[config.mk]
export PLATFORM = ihp-sg13g2
export DESIGN_NAME = spi_wb_master
export DESIGN_NICKNAME = d
export VERILOG_FILES = /design/src/rtl/spi_wb_master.sv
export SDC_FILE = /design/constraint.sdc
export NUM_CORES = 1
export LEC_CHECK = 0
export BUFFER_PORTS_ARGS = -buffer_cell sg13g2_buf_2
export CAP_MARGIN = 20
export CORE_ASPECT_RATIO = 0.75
export CORE_UTILIZATION = 32
export CTS_CLUSTER_DIAMETER = 120
export CTS_CLUSTER_SIZE = 5
export DETAILED_ROUTE_END_ITERATION = 7
export GPL_ROUTABILITY_DRIVEN = 0
export HOLD_SLACK_MARGIN = 0.06
export PLACE_DENSITY = 0.51
export SLEW_MARGIN = 10
export SYNTH_ARGS = -nofsm -noshare
export SYNTH_HDL_FRONTEND = slang
export SYNTH_SLANG_ARGS = --single-unit
[constraint.sdc]
create_clock -name clk -period 1.43 [get_ports clk]
set_clock_uncertainty 0.1 [all_clocks]
set_input_delay 0.2145 -clock clk [delete_from_list [all_inputs] [get_ports clk]]
set_output_delay 0.2145 -clock clk [all_outputs]
set_load 0.05 [all_outputs]
[src/rtl/spi_wb_master.sv]
`timescale 1ns/1ps
// spi_wb_master
// SPI (mode 0) slave front end that turns each chip-select frame into exactly
// one wishbone read or write on the register bus.
//   clk, rst_n          : system clock, asynchronous active-low reset
//   spi_sclk/cs_n/mosi  : SPI inputs, asynchronous to clk (synchronised here)
//   spi_miso            : read data back to the host, MSB first
//   wb_*                : wishbone master (7-bit address, 32-bit data)
//   busy                : high while a wishbone cycle is outstanding
// Frame: byte0 = {W, A[6:0]}; write = 4 data bytes; read = 1 dummy byte
// followed by 4 response bytes on MISO.
module spi_wb_master #(
    parameter int SYNC_STAGES = 2,
    parameter int ADDR_W      = 7,
    parameter int DATA_W      = 32
) (
    input  logic              clk,
    input  logic              rst_n,
    input  logic              spi_sclk,
    input  logic              spi_cs_n,
    input  logic              spi_mosi,
    output logic              spi_miso,
    output logic              wb_stb_o,
    output logic              wb_cyc_o,
    output logic              wb_we_o,
    output logic [ADDR_W-1:0] wb_adr_o,
    output logic [DATA_W-1:0] wb_dat_o,
    input  logic [DATA_W-1:0] wb_dat_i,
    input  logic              wb_ack_i,
    output logic              busy
);

    typedef enum logic [2:0] {IDLE, CMD, WDATA, WBUSY, RWAIT, RDATA, DONE} state_t;

    // ---------------- input synchronisers and edge detection ----------------
    logic [SYNC_STAGES-1:0] sclk_sync_reg, cs_sync_reg, mosi_sync_reg;
    logic sclk_prev_reg, cs_prev_reg;
    logic sclk_s, cs_s, mosi_s;
    logic sclk_rise, sclk_fall, cs_fall, cs_rise;

    assign sclk_s = sclk_sync_reg[SYNC_STAGES-1];
    assign cs_s   = cs_sync_reg[SYNC_STAGES-1];
    assign mosi_s = mosi_sync_reg[SYNC_STAGES-1];

    // cs_n chain resets to the inactive level so reset release never looks
    // like the start of a frame by itself.
    always_ff @(posedge clk or negedge rst_n) begin
        if (!rst_n) begin
            sclk_sync_reg <= '0;
            cs_sync_reg   <= '1;
            mosi_sync_reg <= '0;
            sclk_prev_reg <= 1'b0;
            cs_prev_reg   <= 1'b1;
        end else begin
            sclk_sync_reg <= {sclk_sync_reg[SYNC_STAGES-2:0], spi_sclk};
            cs_sync_reg   <= {cs_sync_reg[SYNC_STAGES-2:0], spi_cs_n};
            mosi_sync_reg <= {mosi_sync_reg[SYNC_STAGES-2:0], spi_mosi};
            sclk_prev_reg <= sclk_s;
            cs_prev_reg   <= cs_s;
        end
    end

    assign sclk_rise = sclk_s & ~sclk_prev_reg;
    assign sclk_fall = ~sclk_s & sclk_prev_reg;
    assign cs_fall   = ~cs_s & cs_prev_reg;
    assign cs_rise   = cs_s & ~cs_prev_reg;

    // ---------------- state and datapath registers ----------------
    state_t             state_reg, state_next;
    logic [5:0]         bit_cnt_reg, bit_cnt_next;     // rising edges in frame, saturating
    logic [DATA_W-2:0]  shift_reg, shift_next;         // MOSI history (newest bit is mosi_s)
    logic [DATA_W-1:0]  rd_shift_reg, rd_shift_next;   // MISO response shifter
    logic               rd_got_reg, rd_got_next;       // read ack arrived in time
    logic               miso_reg, miso_next;
    logic               cyc_reg, cyc_next;
    logic               we_reg, we_next;
    logic [ADDR_W-1:0]  adr_reg, adr_next;
    logic [DATA_W-1:0]  dat_reg, dat_next;

    always_ff @(posedge clk or negedge rst_n) begin
        if (!rst_n) begin
            state_reg    <= IDLE;
            bit_cnt_reg  <= '0;
            shift_reg    <= '0;
            rd_shift_reg <= '0;
            rd_got_reg   <= 1'b0;
            miso_reg     <= 1'b0;
            cyc_reg      <= 1'b0;
            we_reg       <= 1'b0;
            adr_reg      <= '0;
            dat_reg      <= '0;
        end else begin
            state_reg    <= state_next;
            bit_cnt_reg  <= bit_cnt_next;
            shift_reg    <= shift_next;
            rd_shift_reg <= rd_shift_next;
            rd_got_reg   <= rd_got_next;
            miso_reg     <= miso_next;
            cyc_reg      <= cyc_next;
            we_reg       <= we_next;
            adr_reg      <= adr_next;
            dat_reg      <= dat_next;
        end
    end

    always_comb begin
        state_next    = state_reg;
        bit_cnt_next  = bit_cnt_reg;
        shift_next    = shift_reg;
        rd_shift_next = rd_shift_reg;
        rd_got_next   = rd_got_reg;
        miso_next     = miso_reg;
        cyc_next      = cyc_reg;
        we_next       = we_reg;
        adr_next      = adr_reg;
        dat_next      = dat_reg;

        // The bus cycle lives independently of the SPI side: once raised it
        // is only dropped by ack (or reset), even if the frame is aborted.
        // Read data is only kept if it arrives before MISO needs bit 31.
        if (cyc_reg && wb_ack_i) begin
            cyc_next = 1'b0;
            if (!we_reg && state_reg == RWAIT) begin
                rd_shift_next = wb_dat_i;
                rd_got_next   = 1'b1;
            end
        end

        if (sclk_rise && (state_reg == CMD || state_reg == WDATA || state_reg == RWAIT ||
                          state_reg == RDATA) && bit_cnt_reg != 6'h3F)
            bit_cnt_next = bit_cnt_reg + 6'd1;

        if (sclk_rise && (state_reg == CMD || state_reg == WDATA))
            shift_next = {shift_reg[DATA_W-3:0], mosi_s};

        case (state_reg)
            IDLE: begin
                if (cs_fall) begin
                    bit_cnt_next = '0;
                    shift_next   = '0;
                    rd_got_next  = 1'b0;
                    // A frame that starts while the previous cycle is still
                    // outstanding is swallowed whole.
                    state_next   = cyc_reg ? DONE : CMD;
                end
            end
            CMD: begin
                if (sclk_rise && bit_cnt_reg == 6'd7) begin
                    we_next  = shift_reg[6];
                    adr_next = {shift_reg[5:0], mosi_s};
                    if (shift_reg[6]) begin
                        state_next = WDATA;
                    end else begin
                        cyc_next   = 1'b1;
                        state_next = RWAIT;
                    end
                end
            end
            WDATA: begin
                if (sclk_rise && bit_cnt_reg == 6'd39) begin
                    dat_next   = {shift_reg, mosi_s};
                    cyc_next   = 1'b1;
                    state_next = WBUSY;
                end
            end
            WBUSY: begin
                if (cyc_reg && wb_ack_i)
                    state_next = DONE;
            end
            RWAIT: begin
                // Last falling edge of the dummy byte: bit 31 must go out now.
                if (sclk_fall && bit_cnt_reg == 6'd16) begin
                    state_next = RDATA;
                    if (rd_got_reg) begin
                        miso_next = rd_shift_reg[DATA_W-1];
                    end else if (cyc_reg && wb_ack_i) begin
                        miso_next = wb_dat_i[DATA_W-1];
                    end else begin
                        rd_shift_next = '1;
                        miso_next     = 1'b1;
                    end
                end
            end
            RDATA: begin
                if (sclk_fall) begin
                    if (bit_cnt_reg >= 6'd48) begin
                        state_next = DONE;
                        miso_next  = 1'b0;
                    end else begin
                        miso_next     = rd_shift_reg[DATA_W-2];
                        rd_shift_next = {rd_shift_reg[DATA_W-2:0], 1'b0};
                    end
                end
            end
            DONE: begin
                miso_next = 1'b0;
            end
            default: state_next = IDLE;
        endcase

        if (cs_rise) begin
            state_next = IDLE;
            miso_next  = 1'b0;
        end
    end

    assign spi_miso = (state_reg == RDATA) & miso_reg;
    assign wb_stb_o = cyc_reg;
    assign wb_cyc_o = cyc_reg;
    assign busy     = cyc_reg;
    assign wb_we_o  = we_reg;
    assign wb_adr_o = adr_reg;
    assign wb_dat_o = dat_reg;

endmodule

# Word-level counts from Yosys, hierarchy flattened
# Index checks and enable logic that the tools add are counted.
# word_totals
ff_bits	123
output_inout_bits	44
wordCells	103
# op_classes
n_addsub	1
order_cmp	1
eq_ne	18
muxes	41
n_bitwise	9
reduce_logical	18
# ops
cell	n
32-bit two-way mux	7
31-bit two-way mux	3
32-bit one-hot mux with 2 select lines	1
3-bit two-way mux	10
3-bit one-hot mux with 7 select lines	1
6-bit two-way mux	3
1-bit two-way mux	14
3-bit by 2-bit != test with 1-bit output (second input constant)	4
3-bit == test (second input constant)	3
3-bit != test (second input constant)	3
1-bit logical AND	8
8-bit AND reduction	1
6-bit by 1-bit adder with 6-bit output (second input constant)	1
3-bit by 2-bit == test with 1-bit output (second input constant)	2
6-bit by 3-bit == test with 1-bit output (second input constant)	1
6-bit by 5-bit == test with 1-bit output (second input constant)	1
6-bit == test (second input constant)	1
6-bit greater-or-equal comparator (second input constant)	1
6-bit != test (second input constant)	1
1-bit bitwise AND	5
1-bit inverter	4
2-bit AND reduction	2
4-bit nonzero test	1
3-bit by 1-bit == test with 1-bit output (second input constant)	1
7 further kinds	9

# Longest topological paths before layout
# Gate-level depths: netlist (run 1).
# logic_depth
word_depth	9
depth_mapped	8
depth_no_buf	5

# Worst setup path before layout (run 1)
# Ideal clock, no wire load.
# synth_timing
path_type	register to register
from	register cyc_reg, in the netlist busy
to	register rd_shift_reg[18]
arrival_ps	1140
t_required_ps	1205
path_slack_ps	65
stages_incl_launch_ff	8
synth_period_minus_slack_ps	1365
cell_sequence	dfrbpq_1 -> nand2_1 -> nor4_1 -> buf_4 -> buf_8 -> mux2_1 -> o21ai_1 -> nand2_1
# synth_between
elab_chain_cells	6
# synth_rtl
element	line_no	text
start: declaration	75	logic cyc_reg, cyc_next;
start signal: assignment	99	cyc_reg <= cyc_next;
1-bit logical AND (*)	121, 176	
32-bit two-way mux	121	if (cyc_reg && wb_ack_i) begin
32-bit two-way mux	176	end else if (cyc_reg && wb_ack_i) begin
32-bit two-way mux	174	if (rd_got_reg) begin
32-bit two-way mux	172	if (sclk_fall && bit_cnt_reg == 6'd16) begin
32-bit one-hot mux with 2 select lines (*)	136	case (state_reg)
via rd_shift_next[18]	72	logic [DATA_W-1:0] rd_shift_reg, rd_shift_next;
end signal: assignment	96	rd_shift_reg <= rd_shift_next;
end: declaration	72	
# Mark *: on every way through the listed nets, which the timed path passes. The rest lies on a longest branch.
# A chain may end at the register's enable or synchronous reset.

# Final worst setup path (run 1)
# layout_timing
from	register bit_cnt_reg[0]
to	register state_reg[2]
# layout_between
elab_chain_cells	4
# layout_rtl
element	line_no	text
start: declaration	70	logic [5:0] bit_cnt_reg, bit_cnt_next;
start signal: assignment	94	bit_cnt_reg <= bit_cnt_next;
parallel branches: the longest is 3 deep, another holds 6-bit greater-or-equal comparator	--	
8-bit AND reduction (no line) (*)	--	
end signal: assignment	93	state_reg <= state_next;
end: declaration	69	state_t state_reg, state_next;
# Mark *: on every way between the ends.

==> metrics.md, run 1 <==
| Metric | Value |
|---|---|
| Status | finished with violations |
| Violated checks | fanout limit |
| Finished Core Util | 43.8% |
| Combinational Power Share | about an eighth |
| Leak | roughly 1200 nW |
| Remaining global-route overflow | 0 |
| Ant diodes | 0 |
| Data required time of the worst path | 1.57 ns |
| Fin Setup TNS | 0 ns |
| Synth Net Count | approximately 570 |
| Setup violators final | 0 |
| Initial antenna violation count | 0 |
| GRT Metal2 Usage | 12.9% |
| Seq/Total Area, Yosys | 58.3% |
| Synth top area share | approximately three fifths |
| Cells after Synth | between 500 and 600 |
| Max-fanout violation count | 1 |
| Site row count | 40 |
| Fin. max-slew vios | 0 |
| Vias in the first global route | 4810 |
| Clock sink count | 123 |
| Transition time of the tightest slew-check pin | 0.234 ns |
| Clk root buf | buf_8 |
| Clk buf depth | 3 |
| Residual DRC count | 0 |
| Vias | 4314 |
| Cell with the most instances after synthesis | dfrbpq_1 |
| Latest clock arrival within the worst-skew pair | 0.37 ns |
| Most common flop cell mapped by yosys | dfrbpq_1 |
| Max cap viols | 0 |
| CP max FO | 6 |
| Synth unique cells | 28 |
| Number of vias per cell | 5.74 |
| Most Crowded Layer GR | Metal2 |
| Post-Place Cells | 662 |
| Io pins | 82 |
| Die W | 242 um |
| Worst-path cell chain | and3_1 > nand4_1 > a221oi_1 > nand3_1 > mux2_1 |
| Total CTS buffers | 49 |
| Layout cell share with drive strength beyond 1 | 23.9% |
| Fmax | 0.740 GHz |
| Clock transition at the registers of the reported paths | 0.02 ns |
| Top cells by count, synth | dfrbpq_1, nand2_1, mux2_1 |
| DRT Pass-1 Iters | 4 |
| Core area | between 30000 and 40000 um2 |
| Slowest cell on crit path | dfrbpq_1 |
| Pwr dens | 860 nW/um2 |
| Worst Path Buf+Inv | 0 |
| Mapped cell area | 10300 um2 |
| Non-Filler Instances | 752 |
| Clk pwr share | 39.2% |
| Drt initial violations | 187 |
| Nets@finish | a little under 800 |
| Cell Area, Placed | 11500 um2 |
| Pre-CTS setup slack | -0.00737 ns |
| Rel. slew slack | 90.7% |
| First-pass GRT wire length | 31.1 mm |
| Fin area | 13700 um2 |
| Starting Density | 33.0% |
| Worst Hold Class | input port to flop |
| Die Footprint | 46200 um2 |
| Critical Path Max Stage Delay | 0.24 ns |
| Avg Cell Area, Syn | 19.4 um2 |
| Drt total wl | between 15 and 20 mm |
| Routing usage on Metal4 | 0% |
| Reg power frac | 47.5% |
| DR WL/cell | around 26 um |
| Largest area contributor in the netlist | dfrbpq_1 |
| Worst setup path class | flop to flop |
| Worst R2R Setup Slack | 0.08 ns |
| Critical Path Source Type | flop |
| Metal3 Use GR | 10.3% |
| GRT Overall Usage | 5.73% |
| Die height | between 150 and 200 um |
| Crit path capture type | flop |
| Hold_ws | 0.0775 ns |
| Sw Share | between 10% and 20% |
| DP HPWL | between 10 and 15 mm |
| CTS tree | built |
| Port-buffer cells | 81 |
| Total Power | 11.8 mW |
| Worst vdd ir | 0.0276 V |
| Layout Area Growth over Synthesis | 32.5% |
| Minimum clock period | 1.35 ns |
| Final worst slack | just under 0.08 ns |
| Tapcells | 0 |
| Fin crit share | 94.6% |
| Largest net degree at the start of global routing | 17 |
| Crit path DAT | 1.50 ns |
| Fin. Hold Viols | 0 |
| Top cells by area, synth | dfrbpq_1, mux2_1, nand2_1, nand2b_1, a21oi_1 |
| Antenna-violating nets left | 0 |
| Internal Power | 9.63 mW |
| NetSw | 2.15 mW |
| Kind of cell adding the most delay to the critical path | simple AND/OR/NAND/NOR gates |
| Syn. warnings | 1 |
| H-tree lvl count | 5 |
| #FFs+latches synth | 123 |
==> final cells by class <==
class / count / area (um2)
clock buffer: 49 / 1500
clock inverter: 5 / 27.2
fill: 1841 / 17600
inverter: 7 / 38.1
multi-input combinational: 362 / 3860
sequential: 123 / 6030
timing repair buffer: 206 / 2240
==> worst min-delay path: stages <==
cell and delay, ns:
buf_2 0.06, mux2_1 0.09, o21ai_1 0.06, nand2_1 0.04
==> power groups by stage <==
stage	clock network [mW]	logic (mW)	registers [mW]
final	4.62	1.57	5.59
after global routing	4.87	1.74	5.64
after CTS	4.68	1.53	5.60
after detailed placement	0	1.45	5.63
after global placement	0	1.42	5.62
after floorplan	0	1.13	5.57
==> worst paths after layout <==
kind                                              end                      from  cells after the start
setup / recovery             state_reg[2]$_DFFE_PN0P_  bit_cnt_reg[0]$_DFF_PN0_                      5
setup reg to reg             state_reg[2]$_DFFE_PN0P_  bit_cnt_reg[0]$_DFF_PN0_                      5
hold / removal             rd_shift_reg[30]$_DFF_PN0_              wb_dat_i[30]                      4
max in group asynchronous     wb_dat_o[7]$_DFFE_PN0P_                     rst_n                      4
min in group asynchronous    wb_dat_o[15]$_DFFE_PN0P_                     rst_n                      2
hold reg to reg              cs_sync_reg[1]$_DFF_PN1_  cs_sync_reg[0]$_DFF_PN1_                      0
==> per-layer routing <==
metal	routed length [um]	part of all wire (%)
Metal5	0	0
Metal4	189	0.98
Metal3	9290	48
Metal2	9800	51
==> layout by cell type, fill, tap and decap left out, types with 2 or more instances in the layout <==
cell	count
buf_8	42
nor2b_1	6
mux2_1	73
nor2_1	21
a221oi_1	5
nor4_1	2
or3_1	2
nand2b_1	43
nor4_2	2
nor2b_2	3
nand2_1	104
and2_1	3
nor3_1	2
xnor2_1	4
nor3_2	2
nand3_1	6
buf_2	106
buf_4	5
buf_1	49
buf_16	17
a21oi_1	39
dfrbpq_1	122
o21ai_1	35
inv_1	12
nand4_1	3
dlygate4sd3_1	36
==> cell families after synthesis <==
group                     after synthesis  synth area share [%]
and+or+nand+nor                       204                  16.2
DFF                                   123                  58.3
AOI/OAI and AO/OA                      81                  7.43
muxes                                  73                  12.8
buffers and inverters                  48                  4.64
xor gates and xnor gates                4                 0.562
==> what timing repair did <==
item | in CTS | in global routing
pin swaps | 0 | 4
endpoints found under the setup margin | 1 | 50
setup buffers | 0 | 1
hold endpoints to repair | 36 | 0
hold buffers | 36 | 0
gates resized for setup | 6 | 13
No activity file was read; power rests on OpenSTA's default activity.
==> run 2, diff against run 1 <==
--- a/config.mk
+++ b/config.mk
@@ -14,6 +14,7 @@
 export DETAILED_ROUTE_END_ITERATION = 7
 export GPL_ROUTABILITY_DRIVEN = 0
 export HOLD_SLACK_MARGIN = 0.06
+export MAX_ROUTING_LAYER = Metal4
 export PLACE_DENSITY = 0.51
 export SLEW_MARGIN = 10
 export SYNTH_ARGS = -nofsm -noshare
==> run 2 against run 1 <==
Compared with the run above:
- the flow still finishes with violations (fanout limit)
- hold slack worse by 0.0032 ns
- total power barely moved
- register-to-register slack about the same
- non-clock buffer count unchanged
- wire length about the same
- clock power about the same
- count of clock-buffer cells in the layout unchanged
- sequential cell count is the same
==> metrics.md, run 2 (synthesized netlist as in run 1, its figures left out) <==
| Metric | Value |
|---|---|
| Status | finished with violations |
| Violated checks | fanout limit |
| R2r startpoint | bit_cnt_reg[0]$_DFF_PN0_ |
| GRT Overall Usage | 7.91% (+2.2 points) |
| Nets@finish | 787 (unchanged) |
| Initial antenna violation count | 0 (unchanged) |
| Die height | 191 um (unchanged) |
| Clk root buf | buf_8 |
| Worst Hold Class | input port to flop |
| Fin. Hold Viols | 0 (unchanged) |
| Fin Setup TNS | 0 ns (unchanged) |
| Clk buf depth | 3 (unchanged) |
| First-pass GRT wire length | 31.1 mm (+0.12%) |
| Number of vias per cell | 5.77 (+0.65%) |
| Cell Area, Placed | 11500 um2 (unchanged) |
| Ant diodes | 0 (unchanged) |
| Fin area | 13700 um2 (unchanged) |
| Transition time of the tightest slew-check pin | 0.226 ns (-0.00738 ns) |
| Layout cell share with drive strength beyond 1 | 23.9% (unchanged) |
| Fillers | 1841 (unchanged) |
| H-tree lvl count | 5 (unchanged) |
| Residual DRC count | 0 (unchanged) |
| Largest net degree at the start of global routing | 17 (unchanged) |
| DR WL Metal3 | 9.29 mm (about the same) |
| Fin crit share | 94.4% (-0.16 points) |
| Kind of cell adding the most delay to the critical path | simple AND/OR/NAND/NOR gates |
| Clock transition at the registers of the reported paths | 0.02 ns (about the same) |
| Site row count | 40 (unchanged) |
| Most common cell after layout, fill and taps aside | dfrbpq_1 |
| Worst-path cell chain | and3_1 > nand4_1 > a221oi_1 > nand3_1 > mux2_1 |
| Data required time of the worst path | 1.57 ns (about the same) |
| Total CTS buffers | 49 (unchanged) |
| Metal3 Use GR | 10.3% (+0.045 points) |
| Port-buffer cells | 81 (unchanged) |
| Slowest cell on crit path | dfrbpq_1 |
| Layout Area Growth over Synthesis | 32.5% (unchanged) |
| Min-Delay Endpoint | rd_shift_reg[30]$_DFF_PN0_ |
| Most frequent cells in the layout | dfrbpq_1, buf_2, nand2_1 |
| Tapcells | 0 (unchanged) |
| Metal2 WL | 9.78 mm (-0.19%) |
| CTS tree | built |
| Vias | 4342 (+0.65%) |
| Critical Path Max Stage Delay | 0.24 ns (about the same) |
| Max-fanout violation count | 1 (unchanged) |
| Crit path DAT | 1.49 ns (about the same) |
| Fmax | 0.741 GHz (+0.17%) |
| Core area | 31300 um2 (unchanged) |
| CP max FO | 6 (unchanged) |
| Routing usage on Metal4 | 0% (unchanged) |
| Fin. max-slew vios | 0 (unchanged) |
| Pwr dens | 860 nW/um2 (about the same) |
| GRT Metal2 Usage | 12.8% (-0.085 points) |
| Setup violators final | 0 (unchanged) |
| Post-Place Cells | 662 (unchanged) |
| Vias in the first global route | 4866 (+1.2%) |
| Minimum clock period | 1.35 ns (-0.00225 ns) |
| Crit path capture type | flop |
| Worst vdd ir | 0.0276 V (about the same) |
| DRT Pass-1 Iters | 4 (unchanged) |
| Worst R2R Setup Slack | 0.08 ns (about the same) |
| Drt initial violations | 217 (+16%) |
| Leak | 1210 nW (unchanged) |
| DP HPWL | 14.2 mm (unchanged) |
| Latest clock arrival within the worst-skew pair | 0.37 ns (about the same) |
| Remaining global-route overflow | 0 (unchanged) |
| Critical Path Source Type | flop |
| Rel. slew slack | 91.0% (+0.29 points) |
| Die Footprint | 46200 um2 (unchanged) |
| Worst setup path class | flop to flop |
| Max cap viols | 0 (unchanged) |
| Non-Filler Instances | 752 (unchanged) |
| DR WL/cell | 25.6 um (about the same) |
| Clock sink count | 123 (unchanged) |
| Die W | 242 um (unchanged) |
| Finished Core Util | 43.8% (unchanged) |
| Most Crowded Layer GR | Metal2 |
| Antenna-violating nets left | 0 (unchanged) |
| Number of cells on the worst hold path | 4 (unchanged) |
| R2r endpoint | state_reg[2]$_DFFE_PN0P_ |
| Starting Density | 33.0% (unchanged) |
| Reg2Reg Depth | 5 (unchanged) |
| HP Start | wb_dat_i[30] |
| Worst Path Buf+Inv | 0 (unchanged) |
| DR WL Metal4 | 204 um (+7.9%) |
| Io pins | 82 (unchanged) |
| Drt total wl | 19.3 mm (about the same) |
-- run 2: cell counts in the layout (fill, tap and decap cells not counted) --
Identical to the previous run, type by type.
-- run 2: power breakdown --
part,total [mW],switching [mW],internal (mW)
Sequential,5.59,0.183,5.41
Clock,4.62,1.30,3.32
Combinational,1.57,0.665,0.905
-- run 2: layout make-up --
class	instances	area [um2]	share of cell area, %
sequential	123	6030	44.0
multi-input combinational	362	3860	28.2
timing repair buffer	206	2240	16.3
clock buffer	49	1500	11.0
inverter	7	38.1	0.278
clock inverter	5	27.2	0.199
-- run 2: timing repair --
action | in CTS | in global routing
pin swaps | 0 | 4
setup buffers | 0 | 1
hold endpoints to repair | 36 | 0
gates cloned | 0 | 0
endpoints found under the setup margin | 1 | 37
hold buffers | 36 | 0
gates resized for setup | 6 | 13
-- run 2: worst reg2reg max path: stages (launching register included) --
cell	delay, ns
dfrbpq_1	0.24
and3_1	0.16
nand4_1	0.16
a221oi_1	0.22
nand3_1	0.19
mux2_1	0.17
-- run 2: per-stage QoR --
| stage | hold WS [ns] | worst slack (ns) | total power, mW |
|---|---|---|---|
| finish | 0.0743 | 0.0802 | 11.8 |
| global route | 0.0791 | -0.00330 | 12.2 |
| CTS | 0.0647 | 0.00539 | 11.8 |
| detailed placement | 0.0873 | -0.00737 | 7.08 |
| global placement | 0.0874 | 0.0158 | 7.04 |
| floorplan | 0.0836 | 0.0648 | 6.71 |
-- run 2: worst max-delay path by stage --
stage / slack, ns / cells past startpoint / startpoint / end
2_1_floorplan: 0.06 / 7 / busy$_DFF_PN0_ / rd_shift_reg[18]$_DFF_PN0_
3_3_place_gp: 0.02 / 9 / wb_ack_i / rd_shift_reg[24]$_DFF_PN0_
3_5_place_dp: -0.007 / 8 / wb_ack_i / rd_shift_reg[2]$_DFF_PN0_
4_1_cts: 0.005 / 4 / state_reg[0]$_DFFE_PN0P_ / spi_miso
5_1_grt: -0.003 / 7 / state_reg[1]$_DFFE_PN0P_ / bit_cnt_reg[3]$_DFF_PN0_
6_report: 0.08 / 5 / bit_cnt_reg[0]$_DFF_PN0_ / state_reg[2]$_DFFE_PN0P_
-- run 2: routing by layer --
| layer | part of all wire, % | up-vias |
|---|---|---|
| Metal3 | 48 | 37 |
| Metal2 | 51 | 1973 |
| Metal5 | 0 | - |
| Metal1 | - | 2332 |
| Metal4 | 1.1 | 0 |
==> run 3, diff against run 2 <==
--- a/config.mk
+++ b/config.mk
@@ -16,6 +16,7 @@
 export HOLD_SLACK_MARGIN = 0.06
 export MAX_ROUTING_LAYER = Metal4
 export PLACE_DENSITY = 0.51
+export SETUP_SLACK_MARGIN = 0.3
 export SLEW_MARGIN = 10
 export SYNTH_ARGS = -nofsm -noshare
 export SYNTH_HDL_FRONTEND = slang
==> run 3 against run 2 <==
Compared with the run above:
- the flow still finishes with violations (fanout limit)
- cell area rose by 14%
- sequential power rose by 0.7%
- first-iteration DRC count fell by 25%
- cell count rose by 6.8%
- sequential cell count did not move
- fmax rose by 1.3%
- count of clock-buffer cells in the layout rose by 1
- hold slack improved by 0.015 ns
- critical path depth fell by 1
- combinational power rose by 38%
- sequential share of layout area fell by 5.3 points
- non-clock buffer count rose by 50
- largest power group unchanged
- highest routed layer unchanged
==> metrics.md, run 3 (synthesized netlist as in run 1, its figures left out) <==
| Metric | Value |
|---|---|
| Most common cell after layout, fill and taps aside | dfrbpq_1 |
| H-tree lvl count | 5 (unchanged) |
| Fin. max-slew vios | 0 (unchanged) |
| Initial antenna violation count | 0 (unchanged) |
| Total CTS buffers | 49 (unchanged) |
| Largest net degree at the start of global routing | 17 (unchanged) |
| Worst setup path class | flop to output pin |
| Worst Hold Class | flop to flop |
| Transition time of the tightest slew-check pin | 0.260 ns (+0.0338 ns) |
| Most frequent cells in the layout | dfrbpq_1, buf_2, mux2_1 |
| Die height | 191 um (unchanged) |
| Clock sink count | 123 (unchanged) |
| Min-Delay Endpoint | mosi_sync_reg[1]$_DFF_PN0_ |
| Latest clock arrival within the worst-skew pair | 0.37 ns (about the same) |
| Io pins | 82 (unchanged) |
| DP HPWL | 14.0 mm (-0.90%) |
| Core area | 31300 um2 (unchanged) |
| R2r startpoint | state_reg[2]$_DFFE_PN0P_ |
| R2r endpoint | bit_cnt_reg[2]$_DFF_PN0_ |
| Pwr dens | 799 nW/um2 (-7.1%) |
| Drt total wl | 21.4 mm (+11%) |
| Finished Core Util | 49.8% (+6.0 points) |
| DRT Pass-1 Iters | 4 (unchanged) |
| Vias | 4552 (+4.8%) |
| Clock transition at the registers of the reported paths | 0.02 ns (about the same) |
| Leak | 1140 nW (-6.0%) |
| Setup violators final | 0 (unchanged) |
| Crit path capture type | output pin |
| Reg2Reg Depth | 10 (+5) |
| Drt initial violations | 162 (-25%) |
| Status | finished with violations |
| Data required time of the worst path | 1.12 ns (-0.45 ns) |
| Starting Density | 33.0% (unchanged) |
| Tapcells | 0 (unchanged) |
| Nets@finish | 837 (+6.4%) |
| Number of cells on the worst hold path | 0 (-4) |
| Max cap viols | 0 (unchanged) |
| CP max FO | 4 (-2) |
| Residual DRC count | 0 (unchanged) |
| Number of vias per cell | 5.67 (-1.8%) |
| Violated checks | fanout limit |
| Antenna-violating nets left | 0 (unchanged) |
| Final worst slack | 0.0972 ns (+0.0170 ns) |
| Worst R2R Setup Slack | 0.12 ns (+0.04 ns) |
| HP Start | mosi_sync_reg[0]$_DFF_PN0_ |
| Minimum clock period | 1.33 ns (-0.0170 ns) |
| Clk buf depth | 3 (unchanged) |
| First-pass GRT wire length | 32.8 mm (+5.5%) |
| Crit path DAT | 1.02 ns (-0.47 ns) |
| Layout cell share with drive strength beyond 1 | 42.6% (+19 points) |
| Sequential cell area | 6040 um2 (+0.18%) |
| Fmax | 0.750 GHz (+1.3%) |
| RSZ-0062 raised after global routing | true |
| DR WL/cell | 26.6 um (+3.8%) |
| Max-fanout violation count | 1 (unchanged) |
| Die W | 242 um (unchanged) |
| Fillers | 1733 (-5.9%) |
| Critical Path Source Type | flop |
| Multi-input logic area | 4350 um2 (+13%) |
| Clk root buf | buf_8 |
| Site row count | 40 (unchanged) |
| Layout Area Growth over Synthesis | 50.8% |
| CTS tree | built |
| Vias in the first global route | 5058 (+3.9%) |
| Worst vdd ir | 0.0107 V (-61%) |
| Die Footprint | 46200 um2 (unchanged) |
| Port-buffer cells | 81 (unchanged) |
| Fin crit share | 93.2% (-1.2 points) |
| Rel. slew slack | 89.6% (-1.3 points) |
| Ant diodes | 0 (unchanged) |
| GRT Overall Usage | 8.43% (+0.53 points) |
| Remaining global-route overflow | 0 (unchanged) |
| Fin. Hold Viols | 0 (unchanged) |
| Pre-CTS setup slack | 0.0469 ns (+0.0543 ns) |
run 3: cell types whose count changed in the layout (fill, tap and decap cells not counted), sizes merged:
cell	delta
buf	+51
run 3: power by group:
part           switching (mW)  internal (mW)  total, mW
registers               0.209           5.42       5.63
clock network            1.33           3.33       4.66
logic                   0.855           1.30       2.16
run 3: layout make-up:
| class | count | share of cell area [%] |
|---|---|---|
| flip-flops and latches | 123 | 38.8 |
| multi-input cells | 362 | 27.9 |
| repair buffers | 256 | 23.2 |
| clock buffers | 50 | 9.70 |
| inverters | 7 | 0.256 |
| clock inverters | 5 | 0.175 |
run 3: timing repair:
action	4_1_cts	5_1_grt
setup endpoints to repair	119	117
cloned	0	0
setup buffers	41	8
pin swaps	48	46
endpoints found under the hold margin	36	0
resized for setup	163	100
hold buffers	36	0
run 3: layer usage:
metal / up-vias / routed length [um] / track usage [%]
Metal5: - / 0 / -
Metal3: 32 / 9500 / 10.3
Metal4: 0 / 144 / 0.00947
Metal2: 2076 / 11700 / 14.5
Metal1: 2444 / - / -
run 3: worst max-delay path: stages, from the launching register on:
cell      delay [ns]
dfrbpq_2        0.19
nor2b_2         0.12
buf_2           0.09
and3_2          0.15
buf_8           0.10
run 3: metrics by stage:
stage | hold WS, ns | instance area (um2) | total power [mW] | setup TNS, ns | std cells
global route | 0.0958 | 15600 | 12.9 | -0.00121 | 803
global placement | 0.0849 | 11400 | 7.02 | 0 | 663
detailed placement | 0.0848 | 11400 | 7.06 | 0 | 663
CTS | 0.0910 | 14900 | 12.2 | 0 | 795
floorplan | 0.0836 | 10500 | 6.71 | 0 | 533
finish | 0.0898 | 15600 | 12.5 | 0 | 803
run 3: worst max path at each step:
stage / start / end / slack, ns / cells after the start
after floorplan: busy$_DFF_PN0_ / rd_shift_reg[18]$_DFF_PN0_ / 0.20 / 7
after global placement: state_reg[0]$_DFFE_PN0P_ / wb_dat_o[27]$_DFFE_PN0P_ / 0.06 / 5
after detailed placement: wb_ack_i / rd_shift_reg[11]$_DFF_PN0_ / 0.05 / 8
after CTS: state_reg[2]$_DFFE_PN0P_ / spi_miso / 0.08 / 4
after global routing: state_reg[2]$_DFFE_PN0P_ / rd_shift_reg[26]$_DFF_PN0_ / -0.001 / 9
final: state_reg[2]$_DFFE_PN0P_ / spi_miso / 0.1 / 4
